--- src/rtl/jpeg_pkg.sv ---
// Shared types and zig-zag tables for the JPEG
// zig-zag / run-length token stage.
package jpeg_pkg;

  localparam int COEF_W = 11;
  localparam int RUN_W  = 4;

  localparam logic [2:0] ZZ_ROW [64] = '{
    3'd0, 3'd0, 3'd1, 3'd2, 3'd1, 3'd0, 3'd0, 3'd1,
    3'd2, 3'd3, 3'd4, 3'd3, 3'd2, 3'd1, 3'd0, 3'd0,
    3'd1, 3'd2, 3'd3, 3'd4, 3'd5, 3'd6, 3'd5, 3'd4,
    3'd3, 3'd2, 3'd1, 3'd0, 3'd0, 3'd1, 3'd2, 3'd3,
    3'd4, 3'd5, 3'd6, 3'd7, 3'd7, 3'd6, 3'd5, 3'd4,
    3'd3, 3'd2, 3'd1, 3'd2, 3'd3, 3'd4, 3'd5, 3'd6,
    3'd7, 3'd7, 3'd6, 3'd5, 3'd4, 3'd3, 3'd4, 3'd5,
    3'd6, 3'd7, 3'd7, 3'd6, 3'd5, 3'd6, 3'd7, 3'd7
  };

  localparam logic [2:0] ZZ_COL [64] = '{
    3'd0, 3'd1, 3'd0, 3'd0, 3'd1, 3'd2, 3'd3, 3'd2,
    3'd1, 3'd0, 3'd0, 3'd1, 3'd2, 3'd3, 3'd4, 3'd5,
    3'd4, 3'd3, 3'd2, 3'd1, 3'd0, 3'd0, 3'd1, 3'd2,
    3'd3, 3'd4, 3'd5, 3'd6, 3'd7, 3'd6, 3'd5, 3'd4,
    3'd3, 3'd2, 3'd1, 3'd0, 3'd1, 3'd2, 3'd3, 3'd4,
    3'd5, 3'd6, 3'd7, 3'd7, 3'd6, 3'd5, 3'd4, 3'd3,
    3'd2, 3'd3, 3'd4, 3'd5, 3'd6, 3'd7, 3'd7, 3'd6,
    3'd5, 3'd4, 3'd5, 3'd6, 3'd7, 3'd7, 3'd6, 3'd7
  };

  typedef struct packed {
    logic [RUN_W-1:0]  run;
    logic [COEF_W-1:0] level;
    logic              dc;
    logic              eob;
    logic              last;
  } tok_t;

  typedef enum logic [1:0] {
    IDLE,
    DC,
    SCAN,
    EOB
  } state_t;

endpackage

--- src/rtl/zigzag_rle_if.sv ---
// Block-in / token-out handshake bundle for
// the zig-zag run-length stage.
interface zigzag_rle_if;
  import jpeg_pkg::*;

  logic                             in_valid;
  logic                             in_ready;
  logic [7:0][7:0][COEF_W-1:0]      in_matrix;
  logic                             out_valid;
  logic                             out_ready;
  logic [RUN_W-1:0]                 out_run;
  logic [COEF_W-1:0]                out_level;
  logic                             out_dc;
  logic                             out_eob;
  logic                             out_last;

  modport master (
    output in_valid, in_matrix, out_ready,
    input  in_ready, out_valid, out_run,
    input  out_level, out_dc, out_eob, out_last
  );

  modport slave (
    input  in_valid, in_matrix, out_ready,
    output in_ready, out_valid, out_run,
    output out_level, out_dc, out_eob, out_last
  );

endinterface

--- src/rtl/zigzag_lut.sv ---
// Zig-zag index to (row, col) lookup.
// Purely combinational.
module zigzag_lut
  import jpeg_pkg::*;
(
  input  logic [5:0] idx,
  output logic [2:0] row,
  output logic [2:0] col
);

  assign row = ZZ_ROW[idx];
  assign col = ZZ_COL[idx];

endmodule

--- src/rtl/zigzag_rle.sv ---
// Captures one 8x8 block, scans it in zig-zag
// order and emits (run, level) tokens with DC/ZRL/EOB.
module zigzag_rle
  import jpeg_pkg::*;
(
  input  logic         clk,
  input  logic         rst_n,
  zigzag_rle_if.slave  bus
);

  typedef logic [7:0][7:0][COEF_W-1:0] mat_t;

  state_t            state_q, state_d;
  mat_t              buf_q, buf_d;
  logic [5:0]        idx_q, idx_d;
  logic [5:0]        lnz_q, lnz_d;
  logic [RUN_W-1:0]  run_q, run_d;
  logic              valid_q, valid_d;
  tok_t              tok_q, tok_d;

  logic [63:1]       nz;
  logic [5:0]        lnz_in;
  logic [2:0]        srow, scol;
  logic [COEF_W-1:0] coef;
  logic              hs;
  logic              past, skip, emit;

  genvar g;
  generate
    for (g = 1; g < 64; g++) begin : g_nz
      logic [2:0] r, c;
      zigzag_lut u_lut (
        .idx (6'(g)),
        .row (r),
        .col (c)
      );
      assign nz[g] = |bus.in_matrix[r][c];
    end
  endgenerate

  // highest nonzero zig-zag index of the incoming block
  always_comb begin
    lnz_in = '0;
    for (int i = 1; i < 64; i++) begin
      if (nz[i]) lnz_in = 6'(i);
    end
  end

  zigzag_lut u_scan (
    .idx (idx_q),
    .row (srow),
    .col (scol)
  );

  assign coef = buf_q[srow][scol];
  assign hs   = valid_q && bus.out_ready;

  assign past = idx_q > lnz_q;
  assign skip = !past && (coef == '0)
             && (run_q != 4'd15);
  assign emit = !past && !skip;

  assign bus.in_ready  = (state_q == IDLE);
  assign bus.out_valid = valid_q;
  assign bus.out_run   = tok_q.run;
  assign bus.out_level = tok_q.level;
  assign bus.out_dc    = tok_q.dc;
  assign bus.out_eob   = tok_q.eob;
  assign bus.out_last  = tok_q.last;

  always_comb begin
    state_d = state_q;
    buf_d   = buf_q;
    idx_d   = idx_q;
    lnz_d   = lnz_q;
    run_d   = run_q;
    valid_d = valid_q;
    tok_d   = tok_q;
    case (state_q)
      IDLE: begin
        if (bus.in_valid) begin
          buf_d       = bus.in_matrix;
          lnz_d       = lnz_in;
          idx_d       = 6'd1;
          run_d       = '0;
          state_d     = DC;
          valid_d     = 1'b1;
          tok_d       = '0;
          tok_d.level = bus.in_matrix[0][0];
          tok_d.dc    = 1'b1;
        end
      end
      DC: begin
        if (hs) begin
          valid_d = 1'b0;
          state_d = SCAN;
          if (lnz_q == '0) begin
            state_d    = EOB;
            valid_d    = 1'b1;
            tok_d      = '0;
            tok_d.eob  = 1'b1;
            tok_d.last = 1'b1;
          end
        end
      end
      SCAN: begin
        if (valid_q) begin
          if (bus.out_ready) begin
            valid_d = 1'b0;
            run_d   = '0;
            idx_d   = idx_q + 6'd1;
            if (tok_q.last) state_d = IDLE;
          end
        end else begin
          unique case (1'b1)
            past: begin
              state_d    = EOB;
              valid_d    = 1'b1;
              tok_d      = '0;
              tok_d.eob  = 1'b1;
              tok_d.last = 1'b1;
            end
            skip: begin
              run_d = run_q + 4'd1;
              idx_d = idx_q + 6'd1;
            end
            // ZRL falls out here too: run 15, coef 0
            emit: begin
              valid_d     = 1'b1;
              tok_d       = '0;
              tok_d.run   = run_q;
              tok_d.level = coef;
              tok_d.last  = (idx_q == 6'd63);
            end
          endcase
        end
      end
      EOB: begin
        if (hs) begin
          valid_d = 1'b0;
          state_d = IDLE;
        end
      end
      default: state_d = IDLE;
    endcase
  end

  always_ff @(posedge clk or negedge rst_n) begin
    if (!rst_n) begin
      state_q <= IDLE;
      buf_q   <= '0;
      idx_q   <= '0;
      lnz_q   <= '0;
      run_q   <= '0;
      valid_q <= 1'b0;
      tok_q   <= '0;
    end else begin
      state_q <= state_d;
      buf_q   <= buf_d;
      idx_q   <= idx_d;
      lnz_q   <= lnz_d;
      run_q   <= run_d;
      valid_q <= valid_d;
      tok_q   <= tok_d;
    end
  end

endmodule

--- src/flat_wrapper.sv ---
// flat-port wrapper written by rule: the top's interface ports become plain ports
module zigzag_rle_flat import jpeg_pkg::*;
  (clk, rst_n, bus_in_valid, bus_in_matrix, bus_out_ready, bus_in_ready, bus_out_valid, bus_out_run, bus_out_level, bus_out_dc, bus_out_eob, bus_out_last);
  zigzag_rle_if bus_i ();
  input  logic clk;
  input  logic rst_n;
  input wire logic [$bits(bus_i.in_valid)-1:0] bus_in_valid;
  input wire logic [$bits(bus_i.in_matrix)-1:0] bus_in_matrix;
  input wire logic [$bits(bus_i.out_ready)-1:0] bus_out_ready;
  output wire logic [$bits(bus_i.in_ready)-1:0] bus_in_ready;
  output wire logic [$bits(bus_i.out_valid)-1:0] bus_out_valid;
  output wire logic [$bits(bus_i.out_run)-1:0] bus_out_run;
  output wire logic [$bits(bus_i.out_level)-1:0] bus_out_level;
  output wire logic [$bits(bus_i.out_dc)-1:0] bus_out_dc;
  output wire logic [$bits(bus_i.out_eob)-1:0] bus_out_eob;
  output wire logic [$bits(bus_i.out_last)-1:0] bus_out_last;
  assign bus_i.in_valid = bus_in_valid;
  assign bus_i.in_matrix = bus_in_matrix;
  assign bus_i.out_ready = bus_out_ready;
  assign bus_in_ready = bus_i.in_ready;
  assign bus_out_valid = bus_i.out_valid;
  assign bus_out_run = bus_i.out_run;
  assign bus_out_level = bus_i.out_level;
  assign bus_out_dc = bus_i.out_dc;
  assign bus_out_eob = bus_i.out_eob;
  assign bus_out_last = bus_i.out_last;
  zigzag_rle u_core (.clk(clk), .rst_n(rst_n), .bus(bus_i));
endmodule
--- config.mk ---
export PLATFORM = asap7
export DESIGN_NAME = zigzag_rle_flat
export DESIGN_NICKNAME = d
export VERILOG_FILES = /design/src/rtl/jpeg_pkg.sv /design/src/rtl/zigzag_rle_if.sv /design/src/rtl/zigzag_lut.sv /design/src/rtl/zigzag_rle.sv /design/src/flat_wrapper.sv
export SDC_FILE = /design/constraint.sdc
export NUM_CORES = 2
export LEC_CHECK = 0
export BUFFER_PORTS_ARGS = -buffer_cell BUFx4_ASAP7_75t_R
export CAP_MARGIN = 10
export CORE_MARGIN = 0.5
export CORE_UTILIZATION = 50
export CORNER = TC
export CTS_CLUSTER_DIAMETER = 40
export DETAILED_ROUTE_END_ITERATION = 6
export PLACE_DENSITY = 0.73
export SLEW_MARGIN = 20
export SYNTH_ARGS = -nofsm -noshare
export SYNTH_HDL_FRONTEND = slang
export SYNTH_SLANG_ARGS = --single-unit
--- constraint.sdc ---
# times in ps, capacitances in fF
create_clock -name clk -period 1720 [get_ports clk]
set_input_delay 172 -clock clk [delete_from_list [all_inputs] [get_ports clk]]
set_output_delay 172 -clock clk [all_outputs]
set_load 1 [all_outputs]
# Word level (Yosys, flattened, before mapping)

Memory sizes are Yosys's and may differ from the RTL's.
Cells that the tools add are included.

Bits in registers: 741
Bits in read-only memories: 384
Bits of input ports: 708
Output and inout port bits: 20
Word-level logic and storage cells: 282
Memories: 2

Memories:

| memory          | words | bits a word | rd ports | clocked after Yosys merged registers in | write ports | line             | source |
|---|---|---|---|---|---|---|---|
| (no name shown) | 64    | 3           | 1        | 0                                       | 0           | zigzag_lut.sv:12 | `assign col = ZZ_COL[idx];` |
| (no name shown) | 64    | 3           | 1        | 0                                       | 0           | zigzag_lut.sv:11 | `assign row = ZZ_ROW[idx];` |

Add/subtract/negate cells: 2
$lt $le $gt $ge: 4
Equal/unequal tests: 15
Muxes and demuxes: 104
Bitwise logic cells: 1
Reduce and logical (&&, ||, !) cells: 80

Operators with widths:

| cell                                                                          | count |
|---|---|
| 11-bit OR reduction                                                           | 63 |
| 6-bit 2-to-1 mux                                                              | 66 |
| 88-bit binary-select mux with 3-bit select                                    | 1 |
| 88-bit 2-to-1 mux                                                             | 1 |
| 18-bit 2-to-1 mux                                                             | 4 |
| 18-bit case mux with 3 select lines                                           | 1 |
| 18-bit case mux with 2 select lines                                           | 1 |
| 11-bit binary-select mux with 3-bit select                                    | 1 |
| 4-bit 2-to-1 mux                                                              | 4 |
| 2-bit 2-to-1 mux                                                              | 7 |
| 3-bit 2-to-1 mux                                                              | 4 |
| 6-bit case mux with 2 select lines                                            | 1 |
| 6-bit AND reduction                                                           | 2 |
| 11-bit zero test                                                              | 1 |
| 11-bit 2-to-1 mux                                                             | 1 |
| 1-bit 2-to-1 mux                                                              | 9 |
| 3-bit by 1-bit != test with 1-bit output (second input constant)              | 3 |
| 3-bit by 4-bit less-than comparator with 1-bit output (second input constant) | 2 |
| 2-bit case mux with 4 select lines                                            | 1 |
| 4-bit case mux with 2 select lines                                            | 1 |
| 7-bit >= comparator (second input constant)                                   | 1 |
| 6-bit inverter with 7-bit output                                              | 1 |
| 6-bit by 1-bit adder with 6-bit output (second input constant)                | 1 |
| 6-bit == test (second input constant)                                         | 1 |
| 19 further kinds                                                              | 28 |

# Logic depth before layout (Yosys ltp)

Word-level depth: 64
Mapped depth: 20
Gate-level depth less buffers: 14

# Hierarchy

Synthesis repeated with hierarchy kept, for this count alone.

Cell total of the unflattened synthesis: 33061
Area, all modules: 3353.065 sq um

By module, submodules not included:

| module                                 | times used | cells an instance | area an instance (sq um) | sequential area each (sq um) |
|---|---|---|---|---|
| zigzag_rle                             | 1          | 26344             | 2661.142                 | 280.898 |
| zigzag_lut (u_core.g_nz[13].u_lut ...) | 61         | 105               | 10.818                   | 0.000 |
| zigzag_lut (u_core.g_nz[10].u_lut)     | 1          | 106               | 10.775                   | 0.000 |
| zigzag_lut (u_core.g_nz[11].u_lut)     | 1          | 98                | 10.643                   | 0.000 |
| zigzag_lut (u_core.g_nz[12].u_lut)     | 1          | 108               | 10.585                   | 0.000 |

# Worst setup path before layout

OpenSTA, ideal clock, no wires.

Kind: flip-flop to flip-flop
From: reg u_core.idx_q[3]
To: reg u_core.tok_q (netlist bit u_core.bus.out_level[6])
Library setup time: 18.8 ps
Data arrival time: 584.6 ps
Data required time: 1701.2 ps
Setup slack: 1116.7 ps
Stages on the path, launching flop included: 20
Path buffers: 5
Period minus slack after synthesis: 603.3 ps
Cell sequence: DFFASRHQNx1 INVx2 BUFx3 AO21x1 AO21x1 AND3x1 AO31x2 BUFx6f BUFx12f BUFx12f AOI211x1 OR3x1 OA211x2 NOR2x1 AOI221x1 OR4x1 OR4x2 NAND2x2 BUFx6f OA21x2

Longest elaborated chain between the ends: 16
Elaborated cells on any way between the ends: 23
Classes of those cells: order compare: 1; eq/ne: 1; mux: 11; bitwise: 1; reduce/logical: 7; memory: 2

Ends and longest elaborated chain:

| what                                                   | line                               | source |
|---|---|---|
| from (decl)                                            | zigzag_rle.sv:15                   | `logic [5:0] idx_q, idx_d;` |
| from (signal assigned)                                 | zigzag_rle.sv:160                  | `idx_q <= idx_d;` |
| 6-bit inverter with 7-bit output (implied by the code) | zigzag_lut.sv:11, zigzag_lut.sv:12 |  |
| memory 64 x 3 bit                                      | --                                 |  |
| 3-bit 2-to-1 mux (implied by the code) (2 in a row)    | zigzag_lut.sv:11                   |  |
| 88-bit binary-select mux with 3-bit select             | zigzag_rle.sv:55                   | `assign coef = buf_q[srow][scol];` |
| 88-bit 2-to-1 mux (implied by the code)                | zigzag_rle.sv:55                   |  |
| 11-bit binary-select mux with 3-bit select             | zigzag_rle.sv:55                   |  |
| 11-bit 2-to-1 mux (implied by the code)                | zigzag_rle.sv:55                   |  |
| 11-bit zero test                                       | zigzag_rle.sv:59                   | `assign skip = !past && (coef == '0)` |
| 1-bit logical AND                                      | zigzag_rle.sv:59                   |  |
| 1-bit logical AND                                      | zigzag_rle.sv:60                   | `&& (run_q != 4'd15);` |
| 1-bit zero test                                        | zigzag_rle.sv:61                   | `assign emit = !past && !skip;` |
| 1-bit logical AND                                      | zigzag_rle.sv:61                   |  |
| 18-bit case mux with 2 select lines                    | zigzag_rle.sv:115                  | `unique case (1'b1)` |
| 18-bit 2-to-1 mux                                      | zigzag_rle.sv:107                  | `if (valid_q) begin` |
| 18-bit case mux with 3 select lines                    | zigzag_rle.sv:79                   | `case (state_q)` |
| to (signal assigned)                                   | zigzag_rle.sv:164                  | `tok_q <= tok_d;` |
| to (decl)                                              | zigzag_rle.sv:19                   | `tok_t tok_q, tok_d;` |

Parallel ways exist; a longest one is shown, timed or not. The select of a mux whose other input is x is not followed.
A chain may end at the register's enable or synchronous reset.

# Worst setup path in the final report

From: reg u_core.idx_q[3]
To: reg u_core.tok_q (netlist bit u_core.bus.out_level[7])

The elaborated chain is that of the path after synthesis.

==> results.ini <==
[synthesis]
synthArstFlopShare_pct = 100
yosys.cell_types.count = 48
syn-cell-area_sq_um = 624
seq_area_frac_synth_pct = 45.0
avgSynthCellArea_sq_um = 0.150
synth_ff_type = DFFASRHQNx1
synthCells = 4171
ys_ff_latch = 741
yosysWarnings = 1

[worst_setup_path]
crit_type = flip-flop to flip-flop
cp-end-kind = flip-flop
timing.rr.start = u_core.idx_q[3]
cp_data_arrival_time_ps = 1178
crit_required_ps = 1802
worstPathMaxFanout = 91
cp-start-kind = flip-flop
setup.worst_path.start = u_core.idx_q[3]
r2r_setup_slack_ps = 624

[timing]
hold_viol_final = 0
slew_headroom_pct = 9.56
fin_setup_tns_ps = 0
clock-skew-final_ps = 14.1
rsz0062_at_grt = false
setup_ws_ps = 624
fmax_ghz = 0.912
hold_slack_ps = 61.2
worst_slew_pin_slew_ps = 289
min_period_ps = 1096
finalSetupViolations = 0
post-route-period-util_pct = 63.7
finalMaxSlewViolations = 0

[hold_path]
worstHoldStart = u_core.lnz_q[2]
hp-class = flip-flop to flip-flop

[run_status]
status = completed

[route]
wl_m4_mm = 3.93
drc = 0
vias_per_cell = 8.81
routed_wl_mm = 20.5
m3WireLength_mm = 9.49
wl_per_cell_um = 3.58
m2_length_mm = 6.14
antenna_left = 0
dr.pass1.iters = 4
drt_iter0_markers = 1907
vias = 50500

[cells_and_area]
final_area_sq_um = 742
finalNonFillerCells = 5737
drive_gt1_share_pct = 28.6
multi_input_area_sq_um = 308
register_area_sq_um = 281
post-route-util_pct = 60.0
syn_to_final_growth_pct = 19.0
fin_nets = 6087
fill_cells = 6404
antenna_cells = 0

[clock_network]
clkSlewWorstSetupHoldPaths_ps = 17
root_buffer = BUFx8
htreeDepth = 2
cts_made_buffers = 43
cts_tree = done
post_cts_resized = 0
cts_setup_buffers = 0
clockBufferDepth = 3
clkLatencyLatePin_ps = 108
holdBufCountCts = 0
cts_sinks = 741

[floorplanning]
die_w_um = 36.3
io_pins = 728
num_rows = 130
core-area_sq_um = 1240
chipHeight_um = 36.3
start_util_pct = 50.4
dieArea_sq_um = 1320

[placement]
gp_congestion = 0.639
place_hpwl_mm = 15.6
dpl_cell_area_sq_um = 715
post-place-cells = 5635
dp_slack_ps = 721
port_buffers = 727

[power_and_ir_drop]
ir_drop_v = 0.00232
power_mw = 3.61
pwr_density_cell_nw_per_um2 = 4860
power.leakage_nw = 511

[global_routing]
grt_max_degree = 203
grt_usage_pct = 18.0
grt_overflow = 0
grt_pass1_wl_mm = 28.2
grt_pass1_vias = 42600

[flow_run]
timing.max_cap.violations = 0

## cell usage in the layout (no fill, tap or decap), types with 28 or more instances in the layout
cell / netlist / layout
OR5x1: 66 / 66
BUFx16f: 0 / 43
NOR2x1: 757 / 757
OR4x1: 138 / 138
TIEHIx1: 1 / 741
AO211x2: 95 / 95
INVx1: 75 / 75
OA21x2: 353 / 353
OAI21x1: 28 / 28
AOI211x1: 125 / 125
OA211x2: 150 / 150
BUFx4: 1 / 726
DFFASRHQNx1: 741 / 741
AOI21x1: 39 / 39
AO21x1: 892 / 892
OR3x1: 142 / 142
## critical path: stages, from the launching register on
cell and delay [ps]:
DFFASRHQNx1 132, INVx2 66, OA211x2 43, OA31x2 34, BUFx10 30, BUFx24 40
BUFx24 55, BUFx3 126, OA21x2 53, AOI211x1 16, OR3x1 45, OA211x2 40
NOR2x1 18, AOI221x1 40, OR4x1 49, OR4x2 62, NAND2x2 45, AO221x1 41
## path summary, 6_finish.rpt
check / to / cells after the start
worst max-delay path: u_core.bus.out_level[7] / 17
worst min-delay path: u_core.lnz_q[2] / 1
max in group asynchronous: u_core.buf_q[678] / 4
min in group asynchronous: u_core.buf_q[649] / 1
worst max register to register: u_core.bus.out_level[7] / 17
worst min register to register: u_core.lnz_q[2] / 1
## state kept, by name (all words and copies together) (netlist names)
signal and flops:
u_core.bus.out_valid 1, u_core.bus.out_run 4, u_core.run_q 4, u_core.bus.out_dc 1, u_core.lnz_q 6, u_core.buf_q 704
u_core.bus.out_last 1, u_core.state_q 2, u_core.bus.out_level 11, u_core.bus.out_eob 1, u_core.idx_q 6
## power by group
group          switching, mW  internal [mW]  leakage [nW]
clock network          0.192          0.197          26.5
registers              0.227          0.857           127
logic                   1.11           1.02           358
total                   1.53           2.08           511
## metal layers
| metal | up-vias | share of wire [%] | GRT usage (%) |
|---|---|---|---|
| M7 | - | 0.12 | 0.190 |
| M6 | 4 | 0.14 | 0.220 |
| M5 | 14 | 4.5 | 4.86 |
| M4 | 673 | 19 | 8.76 |
| M3 | 5273 | 46 | 34.2 |
| M2 | 27800 | 30 | 41.0 |
| M1 | 16700 | - | - |
## layout make-up
cell class | count | share of cell area [%]
Tie cell | 741 | 4.37
Multi-Input combinational cell | 2978 | 41.5
Tap cell | 326 | 1.28
Timing Repair Buffer | 794 | 12.1
Clock buffer | 58 | 2.12
Inverter | 80 | 0.485
Sequential cell | 741 | 37.9
Clock inverter | 19 | 0.287
## synthesized netlist by cell type, drive strengths merged, types with 10 or more instances
cell       instances  area (sq um)
AND3              20          1.75
BUF              371          31.1
AOI21             39          4.55
OR2               11         0.962
AO211             95          22.2
AOI221            10          2.04
NOR2             758          66.4
OA211            150          17.5
AOI211           125          21.9
INV               80          3.60
OR3              142          12.4
AND4              16          1.63
DFFASRHQN        741           281
AO221             24          3.50
OR4              139          14.2
NAND2             18          1.75
OR5               66          7.70
AO33              11          1.60
AND2              22          1.98
OA21             353          36.0
AO21             897          78.5
AO32              10          1.17
OAI21             28          3.27
## logic make-up after synthesis
group / count (synthesis) / synth area share [%]
buf+inv: 451 / 5.56
simple gates: 1201 / 17.7
compound gates: 1771 / 31.6
other cells: 1 / 0.00701
xor+xnor: 2 / 0.0514
flops: 741 / 45.0
fa+ha+maj: 4 / 0.0842
Power figures use the tool's default switching activity.
